[src/rtl/harvard_pkg.sv]
// Constants shared by the Harvard core and the fetch-entry type handed to the control unit.
package harvard_pkg;

    localparam int HV_DATA_W        = 8;
    localparam int HV_ADDR_W        = 8;
    localparam int HV_FETCH_DEPTH   = 4;
    localparam int HV_FETCH_MEM_LAT = 1;
    localparam logic [HV_ADDR_W-1:0] HV_RESET_PC = '0;

    typedef struct packed {
        logic [HV_ADDR_W-1:0] pc;
        logic [HV_DATA_W-1:0] instr;
    } fetch_entry_t;

endpackage

[src/rtl/fetch_fifo.sv]
// Prefetch FIFO: DEPTH entries of {pc, instr} with flush, occupancy count and a registered head.
module fetch_fifo #(
    parameter int DATA_W = 8,
    parameter int ADDR_W = 8,
    parameter int DEPTH  = 4
) (
    input  logic                   clk,
    input  logic                   rst,
    input  logic                   i_flush,
    input  logic                   i_push,
    input  logic [DATA_W-1:0]      i_push_data,
    input  logic [ADDR_W-1:0]      i_push_pc,
    input  logic                   i_pop,
    output logic                   o_valid,
    output logic [DATA_W-1:0]      o_head_data,
    output logic [ADDR_W-1:0]      o_head_pc,
    output logic [$clog2(DEPTH):0] o_count
);

    localparam int PTR_W = $clog2(DEPTH);
    localparam int CNT_W = PTR_W + 1;
    localparam logic [CNT_W-1:0] CNT_ZERO = '0;
    localparam logic [CNT_W-1:0] CNT_ONE  = CNT_W'(1);
    localparam logic [CNT_W-1:0] CNT_FULL = CNT_W'(DEPTH);

    logic [DATA_W-1:0] r_mem_data [DEPTH];
    logic [ADDR_W-1:0] r_mem_pc   [DEPTH];
    logic [PTR_W-1:0]  r_wr_ptr;
    logic [PTR_W-1:0]  r_rd_ptr;
    logic [CNT_W-1:0]  r_count;
    logic [DATA_W-1:0] r_head_data;
    logic [ADDR_W-1:0] r_head_pc;

    logic             w_push;
    logic             w_pop;
    logic             w_load_push;
    logic [PTR_W-1:0] w_rd_ptr_inc;

    assign w_pop        = i_pop && (r_count != CNT_ZERO);
    assign w_push       = i_push && ((r_count != CNT_FULL) || w_pop);
    assign w_rd_ptr_inc = r_rd_ptr + 1'b1;
    // The incoming entry becomes the head directly when nothing older will be left behind.
    assign w_load_push  = w_push && ((r_count == CNT_ZERO) || (w_pop && (r_count == CNT_ONE)));

    always_ff @(posedge clk) begin
        if (w_push && !i_flush) begin
            r_mem_data[r_wr_ptr] <= i_push_data;
            r_mem_pc[r_wr_ptr]   <= i_push_pc;
        end
    end

    always_ff @(posedge clk) begin
        if (rst) begin
            r_wr_ptr    <= '0;
            r_rd_ptr    <= '0;
            r_count     <= '0;
            r_head_data <= '0;
            r_head_pc   <= '0;
        end else if (i_flush) begin
            r_wr_ptr <= '0;
            r_rd_ptr <= '0;
            r_count  <= '0;
        end else begin
            if (w_push) begin
                r_wr_ptr <= r_wr_ptr + 1'b1;
            end
            if (w_pop) begin
                r_rd_ptr <= w_rd_ptr_inc;
            end
            unique case ({w_push, w_pop})
                2'b10:   r_count <= r_count + 1'b1;
                2'b01:   r_count <= r_count - 1'b1;
                default: r_count <= r_count;
            endcase
            if (w_pop && (r_count > CNT_ONE)) begin
                r_head_data <= r_mem_data[w_rd_ptr_inc];
                r_head_pc   <= r_mem_pc[w_rd_ptr_inc];
            end else if (w_load_push) begin
                r_head_data <= i_push_data;
                r_head_pc   <= i_push_pc;
            end
        end
    end

    assign o_valid     = (r_count != CNT_ZERO);
    assign o_head_data = r_head_data;
    assign o_head_pc   = r_head_pc;
    assign o_count     = r_count;

endmodule

[src/rtl/prog_fetch_unit.sv]
// Sequential instruction prefetch from Harvard program memory with redirect flush.
// Define FETCH_STATS_EN to add the squash_cnt output counting entries discarded by redirects.
module prog_fetch_unit
    import harvard_pkg::*;
#(
    parameter int                DATA_W   = HV_DATA_W,
    parameter int                ADDR_W   = HV_ADDR_W,
    parameter int                DEPTH    = HV_FETCH_DEPTH,
    parameter int                MEM_LAT  = HV_FETCH_MEM_LAT,
    parameter logic [ADDR_W-1:0] RESET_PC = ADDR_W'(HV_RESET_PC)
) (
    input  logic                   clk,
    input  logic                   rst,
    input  logic                   redirect_valid,
    input  logic [ADDR_W-1:0]      redirect_pc,
    output logic                   prog_rd_en,
    output logic [ADDR_W-1:0]      addr_program,
    input  logic [DATA_W-1:0]      data_program,
    output logic                   ins_valid,
    output logic [DATA_W-1:0]      ins_data,
    output logic [ADDR_W-1:0]      ins_pc,
    input  logic                   ins_ready,
    output logic [$clog2(DEPTH):0] fifo_count
`ifdef FETCH_STATS_EN
    ,
    output logic [7:0]             squash_cnt
`endif
);

    localparam int CNT_W = $clog2(DEPTH) + 1;
    localparam int SUM_W = CNT_W + 2;

    logic [ADDR_W-1:0]  r_fpc;
    logic [MEM_LAT-1:0] r_stage_vld;
    logic [ADDR_W-1:0]  r_stage_pc [MEM_LAT];

    logic               w_issue;
    logic               w_push;
    logic               w_pop;
    logic [CNT_W-1:0]   w_fifo_count;
    logic [SUM_W-1:0]   w_inflight;
    logic [SUM_W-1:0]   w_occupancy;

    always_comb begin
        w_inflight = '0;
        for (int i = 0; i < MEM_LAT; i++) begin
            w_inflight = w_inflight + SUM_W'(r_stage_vld[i]);
        end
    end

    // Credits count buffered plus outstanding reads; a same-cycle pop is not credited.
    assign w_occupancy  = SUM_W'(w_fifo_count) + w_inflight;
    assign w_issue      = !rst && !redirect_valid && (w_occupancy < SUM_W'(DEPTH));
    assign prog_rd_en   = w_issue;
    assign addr_program = w_issue ? r_fpc : '0;

    assign w_push = r_stage_vld[MEM_LAT-1] && !redirect_valid;
    assign w_pop  = ins_valid && ins_ready;

    always_ff @(posedge clk) begin
        if (rst) begin
            r_fpc <= RESET_PC;
        end else if (redirect_valid) begin
            r_fpc <= redirect_pc;
        end else if (w_issue) begin
            r_fpc <= r_fpc + 1'b1;
        end
    end

    always_ff @(posedge clk) begin
        if (rst || redirect_valid) begin
            r_stage_vld <= '0;
        end else begin
            r_stage_vld[0] <= w_issue;
            for (int i = 1; i < MEM_LAT; i++) begin
                r_stage_vld[i] <= r_stage_vld[i-1];
            end
        end
    end

    always_ff @(posedge clk) begin
        r_stage_pc[0] <= r_fpc;
        for (int i = 1; i < MEM_LAT; i++) begin
            r_stage_pc[i] <= r_stage_pc[i-1];
        end
    end

    fetch_fifo #(
        .DATA_W (DATA_W),
        .ADDR_W (ADDR_W),
        .DEPTH  (DEPTH)
    ) u_fifo (
        .clk         (clk),
        .rst         (rst),
        .i_flush     (redirect_valid),
        .i_push      (w_push),
        .i_push_data (data_program),
        .i_push_pc   (r_stage_pc[MEM_LAT-1]),
        .i_pop       (w_pop),
        .o_valid     (ins_valid),
        .o_head_data (ins_data),
        .o_head_pc   (ins_pc),
        .o_count     (w_fifo_count)
    );

    assign fifo_count = w_fifo_count;

`ifdef FETCH_STATS_EN
    logic [7:0] r_squash_cnt;
    logic [8:0] w_squash_sum;

    // Occupancy already includes the stage returning this cycle.
    assign w_squash_sum = {1'b0, r_squash_cnt} + 9'(w_occupancy);

    always_ff @(posedge clk) begin
        if (rst) begin
            r_squash_cnt <= '0;
        end else if (redirect_valid) begin
            r_squash_cnt <= w_squash_sum[8] ? 8'hFF : w_squash_sum[7:0];
        end
    end

    assign squash_cnt = r_squash_cnt;
`endif

endmodule
[config.mk]
export PLATFORM = ihp-sg13g2
export DESIGN_NAME = prog_fetch_unit
export DESIGN_NICKNAME = d
export VERILOG_FILES = /design/src/rtl/harvard_pkg.sv /design/src/rtl/fetch_fifo.sv /design/src/rtl/prog_fetch_unit.sv
export SDC_FILE = /design/constraint.sdc
export NUM_CORES = 1
export LEC_CHECK = 0
export BUFFER_PORTS_ARGS = -buffer_cell sg13g2_buf_2
export CAP_MARGIN = 20
export CORE_ASPECT_RATIO = 0.7
export CORE_MARGIN = 18
export CORE_UTILIZATION = 53
export DETAILED_ROUTE_END_ITERATION = 12
export PLACE_DENSITY = 0.78
export SYNTH_ARGS = -nofsm -noshare
export SYNTH_HDL_FRONTEND = slang
export SYNTH_HIERARCHICAL = 1
export SYNTH_SLANG_ARGS = --single-unit
[constraint.sdc]
create_clock -name clk -period 1.8 [get_ports clk]
set_clock_uncertainty 0.2 [all_clocks]
set_input_delay 0.36 -clock clk [delete_from_list [all_inputs] [get_ports clk]]
set_output_delay 0.36 -clock clk [all_outputs]
set_load 0.05 [all_outputs]
# Yosys cells after proc, flatten, opt, wreduce, memory -nomap -nowiden
# Memories as Yosys holds them, arrays and structs flattened.
# Index checks and enable logic that the tools add are counted.
# Widths: inputs -> output; s select.
dict set report word_totals {
  ff_bits 32
  ramBits 72
  in_bits 20
  wordCells 55
  memories 3
}
# name words word_bits rd rd_ports_with_merged_regs wr line
set memory_table {}
lappend memory_table {u_fifo.r_mem_data 4 8 1 0 1 fetch_fifo.sv:26} ;# logic [DATA_W-1:0] r_mem_data [DEPTH];
lappend memory_table {u_fifo.r_mem_pc 4 8 1 0 1 fetch_fifo.sv:27} ;# logic [ADDR_W-1:0] r_mem_pc [DEPTH];
lappend memory_table {r_stage_pc 1 8 1 0 1 prog_fetch_unit.sv:35} ;# logic [ADDR_W-1:0] r_stage_pc [MEM_LAT];
dict set report classes {
  n_addsub 6
  order_cmp 2
  eq_ne 4
  n_mux 10
  bitwise_logic 1
  reduce_logical 22
}
# operator n
set ops {}
lappend ops {{$mux 8} 7}
lappend ops {{$logic_and 1x1->1} 10}
lappend ops {{$add 8x1->8 const B} 1}
lappend ops {{$pmux 3 s2} 1}
lappend ops {{$reduce_bool 2->1} 3}
lappend ops {{$add 2x1->2 const B} 2}
lappend ops {{$add 3x1->4} 1}
lappend ops {{$lt 4x3->1 const B} 1}
lappend ops {{$add 3x1->3 const B} 1}
lappend ops {{$eq 3x1->1 const B} 1}
lappend ops {{$gt 3x1->1 const B} 1}
lappend ops {{$logic_not 3->1} 1}
lappend ops {{$logic_or 1x1->1} 3}
lappend ops {{$ne 3x3->1 const B} 1}
lappend ops {{$reduce_bool 3->1} 1}
lappend ops {{$sub 3x1->3 const B} 1}
lappend ops {{$eq 2x1->1 const B} 1}
lappend ops {{$eq 2x2->1 const B} 1}
lappend ops {{$logic_not 1->1} 2}
lappend ops {{$mux 1} 2}
lappend ops {{$reduce_and 2->1} 1}
lappend ops {{$reduce_or 2->1} 1}
lappend ops {{$not 1->1} 1}

# Longest topological paths before layout
# Gate-level depths: netlist of run 1.
dict set report depth {
  depth_word 8
  mapped_depth 10
  mapped_depth_nobuf 6
}

# By module
# Netlist of run 1, hierarchy kept.
# mod instances cells_each area_per_inst_um2 seq_area_each_um2
set by_module_without_submodules {}
lappend by_module_without_submodules {fetch_fifo 1 307 7388.2 4262.0}
lappend by_module_without_submodules {prog_fetch_unit 1 81 1464.2 832.8}

# Least setup slack after synthesis of run 1
# Ideal clock, no wire load.
dict set report synth_path {
  path_kind {flip-flop to flip-flop}
  start {register u_fifo.r_count[1], in the netlist u_fifo/o_count[1]}
  end {memory u_fifo.r_mem_pc[2][0]}
  setup_ps 122
  t_arrival_ps 1887
  required_ps 1478
  slack_ps -409
  stages_incl_launch_ff 10
  period_less_slack_ps 2209
  path_cell_list {dfrbpq_1 buf_1 or3_1 and2_1 buf_4 nor2b_1 a21o_2 nor4_2 buf_8 mux2_1}
}
dict set report synth_via {
  elab_chain_cells 8
  word_cells_on_any_way 9
  cone_classes {1 x eq/ne; 2 x mux; 6 x reduce/logical}
}
# item line
set synth_rtl {}
lappend synth_rtl {{from (decl)} fetch_fifo.sv:30} ;# logic [CNT_W-1:0] r_count;
lappend synth_rtl {{from (signal assigned)} fetch_fifo.sv:71} ;# 2'b10: r_count <= r_count + 1'b1;
lappend synth_rtl {{from (signal assigned)} fetch_fifo.sv:72} ;# 2'b01: r_count <= r_count - 1'b1;
lappend synth_rtl {{from (signal assigned)} fetch_fifo.sv:73} ;# default: r_count <= r_count;
lappend synth_rtl {{$reduce_bool 3->1} fetch_fifo.sv:85} ;# assign o_valid = (r_count != CNT_ZERO);
lappend synth_rtl {{via ins_valid} prog_fetch_unit.sv:19} ;# output logic ins_valid,
lappend synth_rtl {{$logic_and 1x1->1} prog_fetch_unit.sv:58} ;# assign w_pop = ins_valid && ins_ready;
lappend synth_rtl {{via w_pop} prog_fetch_unit.sv:39} ;# logic w_pop;
lappend synth_rtl {{$logic_and 1x1->1} fetch_fifo.sv:39} ;# assign w_pop = i_pop && (r_count != CNT_ZERO);
lappend synth_rtl {{$logic_or 1x1->1} fetch_fifo.sv:40} ;# assign w_push = i_push && ((r_count != CNT_FULL) || w_pop);
lappend synth_rtl {{$logic_and 1x1->1} fetch_fifo.sv:40}
lappend synth_rtl {{$logic_and 1x1->1} fetch_fifo.sv:46} ;# if (w_push && !i_flush) begin
lappend synth_rtl {{$mux 1} fetch_fifo.sv:46}
lappend synth_rtl {{$mux 1 (not written as such)} fetch_fifo.sv:48} ;# r_mem_pc[r_wr_ptr] <= i_push_pc;
lappend synth_rtl {{to (decl)} fetch_fifo.sv:27}
# The timed path passes the listed nets, and every way through them passes these cells.

# Worst setup path in the final report of run 1
dict set report layout_path {
  start {register u_fifo.r_count[1], in the netlist u_fifo/o_count[1]}
  end {output addr_program[2]}
}
dict set report layout_via {
  elab_chain_cells 4
}
# item line
set layout_rtl {}
lappend layout_rtl {{$add 3x1->4} prog_fetch_unit.sv:52} ;# assign w_occupancy = SUM_W'(w_fifo_count) + w_inflight;
lappend layout_rtl {{$lt 4x3->1} prog_fetch_unit.sv:53} ;# assign w_issue = !rst && !redirect_valid && (w_occupancy < SUM_W'(DEPTH));
lappend layout_rtl {{$logic_and 1x1->1} prog_fetch_unit.sv:53}
lappend layout_rtl {{$mux 8} prog_fetch_unit.sv:55} ;# assign addr_program = w_issue ? r_fpc : '0;
lappend layout_rtl {{to (decl)} prog_fetch_unit.sv:17} ;# output logic [ADDR_W-1:0] addr_program,
# Every way passes these cells.

==> metrics, run 1 <==
outcome=complete, but fails checks; failing checks=max-fanout violations; register area=around 5100 um2; pre-CTS setup slack=-31.9 ps; total CTS buffers=17; Max Fclk=~0.6 GHz; Synth Area per Inst=~23 um2; largest net degree at the start of global routing=17; crit path max-delay cell type=dfrbpq_2; vias=3297; Wirelength per Cell=25.6 um; first-pass GRT wire length=approximately 24000 um; main combinational cell family by area after synthesis=multiplexers; Die Y=144 um; GRT Total Usage=0.0756; H-tree depth=4; min Tclk post-route=around 1700 ps; max cap viols=0; reg2reg path depth=7; commonest non-fill, non-tap cell in the layout=tiehi; PwrDens=approximately 520 nW/um2; Worst Setup SP=u_fifo/o_count[1]; CP most frequent cell=buf_2; worst skew pair latency=about 300 ps; fillcell total=approximately 740; ys flop type=dfrbpq_1; max-fanout violation count=1; Cell Chain, Critical Path=and3_2, nor3_2, buf_2, and2_1, buf_2; initial antenna violation count=0; GPL Wtd Cong=between 0.4 and 0.5; CP max FO=8; Yosys cell types=33; DIE AREA=around 27000 um2; Final Max Tran Viols=0; routed wire length=14900 um; NumNets Final=588; Multi-input gate area=about 3400 um2; CP Launch Type=register; critical path's largest stage delay=approximately 210 ps; setup violators final=0; Critical Path RT=around 1200 ps; Reg2Reg Setup Slack=slightly below 90 ps; # diodes=0; CP Depth=5; Syn Std Cell Area=around 9000 um2; Post-DRT Antenna Nets=0; sum of buffers and inverters on the critical path=2; total power=between 0.005 and 0.006 W; maximum VDD drop=between 7 and 8 mV; Worst-Margin Slew=414 ps; CTS Sinks=approximately 100; die width=about 190 um; #FFs+latches synth=between 100 and 150; share of cells above drive strength 1=0.162; worst r2r src=u_fifo/o_count[1]; Compound-Gate Fraction of Synth Area=0.0865; CTS root buf=buf_8; Top Ports=between 40 and 50; Final Hold Vio Count=0; CTS Hold Buffers Added=0; Crit path max-delay family=simple AND/OR/NAND/NOR gates; xor/xnor share of the synthesized area=0.0164; CP Data Arrival Time=approximately 1200 ps; DRC viols=0; worst r2r dst=u_fifo/r_mem_pc[0][4]; number of global-route vias before repair=about 3.5k; DP HPWL=between 10000 and 15000 um; tap cells=0; Seq/Total Area, Yosys=0.576; simple-gate share of the synthesized area=0.0797; DR iter-0 viols=about 140; core area=approximately 16000 um2; Area Growth Syn to Fin=23.7%; relative slew slack=0.835; mux cell area share after synthesis=0.200; crit path to=addr_program[2]; First-pass DRT Iterations=4; clock buffer depth=2; TritonCTS clock tree=done; Yosys Warn Count=4; clock slew at reported path FFs=approximately 30 ps; fin crit share=0.952; kind of critical path=register to output pin; most frequent cells in the layout=104 x tiehi, 101 x dfrbpq_1, 64 x mux2_1; final worst slack=slightly below 90 ps; worst min path class=register to register; # rows=28; Lkg Pwr=408 nW; Gate Count Post-Synth=approximately 390; count of buffers from port buffering=48; critical path capture point type=output pin; utilization after layout=0.671; grt ovf=0; initial core utilization=0.543; unrepaired setup endpoints after global routing=false; Vias per Instance=5.67
## cell usage after synthesis, types with 4 or more instances
cell type | count | area share
dfrbpq_1 | 104 | 0.58
mux2_1 | 64 | 0.13
a21oi_1 | 46 | 0.047
o21ai_1 | 26 | 0.027
nor2b_1 | 24 | 0.025
mux4_1 | 16 | 0.069
buf_1 | 13 | 0.011
inv_1 | 12 | 0.0074
and2_1 | 9 | 0.0092
buf_2 | 9 | 0.0092
nor2_1 | 8 | 0.0066
xnor2_1 | 7 | 0.011
nand2_1 | 6 | 0.0049
a221oi_1 | 4 | 0.0066
nor4_1 | 4 | 0.0049
## stage by stage
step	TNS (ps)	cell area [um2]	std cells	hold slack, ps
after global routing	0	10900	581	49.7
after CTS	0	10900	581	42.9
after detailed placement	-61.1	10100	549	37.6
after global placement	0	10100	549	29.2
final	0	10900	581	45.1
after floorplan	-2910	9680	490	11.0
## metal layers
metal / global-route usage / wire length [um]
Metal5: 0 / 4
Metal3: 0.122 / 6520
Metal4: 0 / 125
Metal2: 0.187 / 8240
## kinds of logic after synthesis
kind of cell,after synthesis
AO/OA/AOI/OAI,80
XOR/XNOR,10
buffers and inverters,40
flip-flops,104
multiplexers,80
other,2
AND/OR/NAND/NOR,72
## where the power goes
| group | switching [W] | internal (W) |
|---|---|---|
| clock | 0.000674 | 0.00139 |
| sequential | 0.0000608 | 0.00329 |
| combinational | 0.000131 | 0.000112 |
## timing repair
item                       in CTS  in global routing
setup buffers                   0                  0
setup endpoints to repair       7                 21
pin swaps                       0                  1
gates resized for setup         1                  4
## worst reg2reg max path: cells and delay by family (launching register included)
family / cells / stage delay (ps)
compound gates: 1 / 150
mux: 1 / 180
flops: 1 / 210
simple gates: 4 / 650
buf+inv: 1 / 200
## cell type report
type,instances,share of cell area
repair buffers,87,0.0723
tie cells,104,0.0689
clock inverters,8,0.00398
flip-flops and latches,104,0.466
inverters,12,0.00597
clock buffers,24,0.0731
multi-input cells,242,0.310
## worst min path at each step
stage	start	slack, ps	cells past startpoint	end
3_5_place_dp	r_fpc[7]	40	0	r_stage_pc[0][7]
6_report	r_fpc[1]	50	0	r_stage_pc[0][1]
3_3_place_gp	r_fpc[7]	30	0	r_stage_pc[0][7]
5_1_grt	redirect_pc[3]	50	3	r_fpc[3]
2_1_floorplan	r_fpc[7]	10	0	r_stage_pc[0][7]
4_1_cts	redirect_pc[4]	40	3	r_fpc[4]
## sequential cells by signal (all words and copies together) (netlist names)
register	flops
u_fifo/r_mem_data	32
u_fifo/r_mem_pc	32
u_fifo/o_head_pc	8
u_fifo/o_count	3
r_stage_vld	1
u_fifo/r_rd_ptr	2
r_fpc	8
r_stage_pc	8
u_fifo/r_wr_ptr	2
u_fifo/o_head_data	8
Power figures use the tool's default switching activity.
==> run 2: changes to the inputs <==
--- a/config.mk
+++ b/config.mk
@@ -12,6 +12,7 @@
 export CORE_UTILIZATION = 53
 export DETAILED_ROUTE_END_ITERATION = 12
 export PLACE_DENSITY = 0.78
+export RECOVER_POWER = 50
 export SYNTH_ARGS = -nofsm -noshare
 export SYNTH_HDL_FRONTEND = slang
 export SYNTH_HIERARCHICAL = 1
==> metrics, run 2 (synthesis gave the netlist of run 1 again) <==
outcome=complete, but fails checks (unchanged); failing checks=max-fanout violations (unchanged); largest registers=u_fifo/r_mem_data: 32 flops, u_fifo/r_mem_pc: 32 flops (unchanged); worst r2r dst=u_fifo/r_mem_pc[0][4] (unchanged); total power=0.00565 W (about the same); fin crit share=0.948 (was 0.952); Logic pwr share=0.042 (was 0.043); CP max FO=8 (unchanged); Reg2Reg Setup Slack=110 ps (was 90 ps); Wirelength per Cell=25.5 um (was 25.6 um); Post-DRT Antenna Nets=0 (unchanged); Die Y=144 um (unchanged); PwrDens=519 nW/um2 (was 516 nW/um2); number of global-route vias before repair=3496 (unchanged); Hold Path Depth=0 (unchanged); Metal2 wire length=8230 um (was 8240 um); P_int=0.00478 W (was 0.00479 W); utilization after layout=0.668 (was 0.671); DP HPWL=11200 um (unchanged); Area Growth Syn to Fin=23.0% (was 23.7%); die width=190 um (unchanged); DIE AREA=27500 um2 (unchanged); worst r2r src=u_fifo/o_count[1] (unchanged); tap cells=0 (unchanged); most frequent cells in the layout=104 x tiehi, 101 x dfrbpq_1, 64 x mux2_1 (unchanged); GPL Wtd Cong=0.462 (unchanged); relative slew slack=0.822 (was 0.835); min Tclk post-route=1710 ps (about the same); CTS root buf=buf_8 (unchanged); Top Ports=49 (unchanged); CTS Sinks=104 (unchanged); Reg power frac=0.593 (was 0.592); clock buffer depth=2 (unchanged); Final Max Tran Viols=0 (unchanged); grt ovf=0 (unchanged); Worst-Margin Slew=446 ps (was 414 ps); Crit path max-delay family=simple AND/OR/NAND/NOR gates (unchanged); worst min path class=register to register (unchanged); Critical Path RT=1240 ps (about the same); Vias per Instance=5.62 (was 5.67); DRC viols=0 (unchanged); WL Metal3=6480 um (was 6520 um); Lkg Pwr=407 nW (was 408 nW); critical path capture point type=output pin (unchanged); worst hold margin=45.6 ps (was 45.1 ps); CTS Hold Buffers Added=0 (unchanged); Sw Share=0.153 (about the same); Max Fclk=0.586 GHz (was 0.584 GHz); setup violators final=0 (unchanged); kind of critical path=register to output pin (unchanged); maximum VDD drop=7.81 mV (was 7.79 mV); routed wire length=14800 um (was 14900 um); DR iter-0 viols=160 (was 139); unrepaired setup endpoints after global routing=false (unchanged); First-pass DRT Iterations=4 (unchanged); H-tree depth=4 (unchanged); # diodes=0 (unchanged); postcts setup bufs=0 (unchanged); critical path's largest stage delay=210 ps (about the same); Net Switching=0.000865 W (was 0.000867 W); sum of buffers and inverters on the critical path=2 (unchanged); CP Data Arrival Time=1150 ps (about the same); crit path max-delay cell type=dfrbpq_2 (unchanged); fillcell total=753 (was 743); max cap viols=0 (unchanged); Cell Chain, Critical Path=and3_2, nor3_2, buf_2, and2_1, buf_2 (unchanged); share of cells above drive strength 1=0.115 (was 0.162); hold endpoint=r_stage_pc[0][1] (unchanged); CP Launch Type=register (unchanged); GRT Total Usage=0.0756 (unchanged); # rows=28 (unchanged); count of buffers from port buffering=48 (unchanged); max-fanout violation count=1 (unchanged); vias=3263 (was 3297); total CTS buffers=17 (unchanged); worst skew pair latency=300 ps (about the same); clock power share=0.365 (about the same); reg2reg path depth=7 (unchanged); first-pass GRT wire length=23600 um (unchanged); Final Hold Vio Count=0 (unchanged); Min-Delay Startpoint=r_fpc[1] (unchanged); TritonCTS clock tree=done (unchanged); Metal4 WL=127 um (was 125 um); initial core utilization=0.543 (unchanged); initial antenna violation count=0 (unchanged); setup TNS=0 ps (unchanged); commonest non-fill, non-tap cell in the layout=tiehi (unchanged); NumNets Final=588 (unchanged); largest net degree at the start of global routing=17 (unchanged); core area=16300 um2 (unchanged); clock slew at reported path FFs=30 ps (about the same); CP most frequent cell=buf_2 (unchanged)
## run 2: changes by cell type in the layout (fill, tap and decap cells not counted)
cell,change
nor3_1,+1
nor3_2,-1
buf_4,-1
buf_1,+26
buf_2,-25
## run 2: how the worst max path moves through the flow
stage	from	end	slack, ps	depth (start not counted)
after detailed placement	ins_ready	u_fifo/o_head_pc[0]	-30	9
after global placement	ins_ready	u_fifo/o_head_data[6]	60	9
after CTS	u_fifo/o_count[1]	u_fifo/o_head_pc[4]	30	9
after floorplan	u_fifo/o_count[1]	u_fifo/r_mem_pc[2][0]	-140	9
after global routing	u_fifo/o_count[1]	u_fifo/o_head_pc[7]	2	9
final	u_fifo/o_count[1]	addr_program[2]	90	5
## run 2: metal layers
layer	global-route usage	part of all wire	vias up
Metal5	0	0	-
Metal3	0.122	0.44	24
Metal2	0.187	0.55	1488
Metal4	0	0.0086	0
Metal1	-	-	1751
## run 2: timing repair
action                     4_1_cts  5_1_grt
pin swaps                        0        1
setup endpoints to repair        7       21
resized for setup                1        4
## run 2: power groups by stage
stage	Clock [W]	Sequential, W	Combinational, W
after CTS	0.00209	0.00335	0.000240
after detailed placement	0	0.00338	0.000237
after global routing	0.00220	0.00336	0.000264
after floorplan	0	0.00337	0.000157
final	0.00206	0.00335	0.000239
after global placement	0	0.00337	0.000229
## run 2: worst reg2reg max path, delay by kind of cell, from the launching register on
kind	cells	stage delay, ps
buf+inv	1	190
flops	1	210
mux	1	180
simple gates	4	640
compound gates	1	150
## run 2: cell type report
| class | count | area (um2) | area share |
|---|---|---|---|
| sequential | 104 | 5100 | 0.468 |
| multi-input combinational | 242 | 3390 | 0.311 |
| clock buffer | 24 | 800 | 0.0735 |
| tie | 104 | 755 | 0.0693 |
| timing repair buffer | 87 | 738 | 0.0678 |
| inverter | 12 | 65.3 | 0.00600 |
| clock inverter | 8 | 43.5 | 0.00400 |
## run 2: stage by stage
stage          std cells  setup WS [ps]  cell area [um2]
2_1_floorplan        490           -144             9680
3_3_place_gp         549           55.6            10100
3_5_place_dp         549          -31.9            10100
4_1_cts              581           27.1            10900
5_1_grt              581           1.99            10900
6_report             581           93.1            10900
==> run 3: changes to the inputs <==
--- a/config.mk
+++ b/config.mk
@@ -9,9 +9,10 @@
 export CAP_MARGIN = 20
 export CORE_ASPECT_RATIO = 0.7
 export CORE_MARGIN = 18
-export CORE_UTILIZATION = 53
+export CORE_UTILIZATION = 54
+export CTS_BUF_LIST = sg13g2_buf_8
 export DETAILED_ROUTE_END_ITERATION = 12
-export PLACE_DENSITY = 0.78
+export PLACE_DENSITY = 0.79
 export RECOVER_POWER = 50
 export SYNTH_ARGS = -nofsm -noshare
 export SYNTH_HDL_FRONTEND = slang
==> metrics, run 3 (synthesis gave the netlist of run 1 again) <==
critical path's largest stage delay=220 ps (was 210 ps); GRT Total Usage=0.0759 (was 0.0756); TritonCTS clock tree=done (unchanged); outcome=complete, but fails checks (unchanged); commonest non-fill, non-tap cell in the layout=tiehi (unchanged); # diodes=0 (unchanged); vias=3184 (was 3263); routed wire length=14300 um (was 14800 um); core area=16200 um2 (was 16300 um2); total CTS buffers=17 (unchanged); utilization after layout=0.649 (was 0.668); Metal2 Resource Use GR=0.192 (was 0.187); P_int=0.00411 W (was 0.00478 W); setup violators final=0 (unchanged); Critical Path RT=1710 ps (was 1240 ps); postcts setup bufs=0 (unchanged); min Tclk post-route=1700 ps (was 1710 ps); share of cells above drive strength 1=0.106 (was 0.115); failing checks=max-fanout violations (unchanged); Wirelength per Cell=24.8 um (was 25.5 um); initial antenna violation count=0 (unchanged); PwrDens=464 nW/um2 (was 519 nW/um2); first-pass GRT wire length=23000 um (was 23600 um); crit path max-delay cell type=or3_2 (was dfrbpq_2); die width=189 um (was 190 um); most frequent cells in the layout=104 x tiehi, 101 x dfrbpq_1, 64 x mux2_1 (unchanged); GPL Wtd Cong=0.477 (was 0.462); fin crit share=0.942 (was 0.948); largest net degree at the start of global routing=17 (unchanged); setup TNS=0 ps (unchanged); worst skew pair latency=230 ps (was 300 ps); Final Hold Vio Count=0 (unchanged); final worst slack=104 ps (was 93.1 ps); DP HPWL=10800 um (was 11200 um); First-pass DRT Iterations=4 (unchanged); Lkg Pwr=412 nW (was 407 nW); CP max FO=8 (unchanged); Post-DRT Antenna Nets=0 (unchanged); Final Max Tran Viols=0 (unchanged); total power=0.00487 W (was 0.00565 W); CP Data Arrival Time=1610 ps (was 1150 ps); Die Y=143 um (was 144 um); # rows=28 (unchanged); placed cell count=544 (was 549); NumNets Final=583 (was 588); tap cells=0 (unchanged); max cap viols=0 (unchanged); Net Switching=0.000760 W (was 0.000865 W); DRC viols=0 (unchanged); largest registers=u_fifo/r_mem_data: 32 flops, u_fifo/r_mem_pc: 32 flops (unchanged); DR iter-0 viols=152 (was 160); H-tree depth=4 (unchanged); Max Fclk=0.590 GHz (was 0.586 GHz); clock power share=0.264 (was 0.365); sum of buffers and inverters on the critical path=1 (was 2); CP Launch Type=register (unchanged); critical path capture point type=register (was output pin); pre-CTS setup slack=96.6 ps (was -31.9 ps); clock buffer depth=2 (unchanged); unrepaired setup endpoints after global routing=false (unchanged); Area Growth Syn to Fin=18.4% (was 23.0%); Crit path max-delay family=simple AND/OR/NAND/NOR gates (unchanged); grt ovf=0 (unchanged); worst min path class=register to register (unchanged); Sw Share=0.156 (was 0.153); Cell Chain, Critical Path=or3_2, and2_1, nor2b_2, a21o_2, or4_1, buf_4, mux2_1 (was and3_2, nor3_2, buf_2, and2_1, buf_2); CTS Sinks=104 (unchanged); Reg power frac=0.687 (was 0.593); initial core utilization=0.548 (was 0.543); count of buffers from port buffering=48 (unchanged); clock slew at reported path FFs=30 ps (about the same); relative slew slack=0.799 (was 0.822); Reg2Reg Setup Slack=100 ps (was 110 ps); GR peak layer=Metal2 (unchanged); Finished Layout Cells=576 (was 581); Worst-Margin Slew=505 ps (was 446 ps); CTS root buf=buf_8 (unchanged); number of global-route vias before repair=3432 (was 3496); Vias per Instance=5.53 (was 5.62); DIE AREA=27100 um2 (was 27500 um2); post-CTS sizing=0 (was 1); GR Layer Usage Metal3=0.122 (about the same); Top Ports=49 (unchanged); Metal4 usage=0 (unchanged); max-fanout violation count=1 (unchanged); kind of critical path=register to register (was register to output pin); CTS Hold Buffers Added=0 (unchanged); Logic pwr share=0.049 (was 0.042); maximum VDD drop=2.74 mV (was 7.81 mV)
## run 3: changes by cell type in the layout (fill, tap and decap cells not counted), sizes merged
cell and change:
buf -12, inv +7
## run 3: final timing paths
| kind | cells after the start | startpoint | endpoint |
|---|---|---|---|
| hold / removal | 0 | r_fpc[7] | r_stage_pc[0][7] |
| hold reg to reg | 0 | r_fpc[7] | r_stage_pc[0][7] |
| setup reg to reg | 7 | u_fifo/o_count[1] | u_fifo/r_mem_pc[0][7] |
| setup / recovery | 7 | u_fifo/o_count[1] | u_fifo/r_mem_pc[0][7] |
## run 3: final cells by class
type	instances	area, um2
clock inverter	15	81.6
fill	768	5670
timing repair buffer	82	695
sequential	104	5100
clock buffer	17	401
tie	104	755
inverter	12	65.3
multi-input combinational	242	3390
## run 3: metal layers
layer	vias to the layer above	wire, um
Metal3	30	6460
Metal4	0	135
Metal2	1407	7670
Metal1	1747	-
Metal5	-	0
## run 3: metrics by stage
stage	instance area [um2]	hold slack, ps
finish	10500	38.7
global route	10500	49.1
CTS	10500	40.6
detailed placement	10100	31.0
global placement	10100	22.6
floorplan	9680	11.0
## run 3: power by group through the flow
stage	registers, W	logic (W)	clock network, W
2_1_floorplan	0.00337	0.000157	0
3_3_place_gp	0.00337	0.000230	0
3_5_place_dp	0.00338	0.000236	0
4_1_cts	0.00335	0.000238	0.00131
5_1_grt	0.00335	0.000263	0.00140
6_report	0.00335	0.000237	0.00128
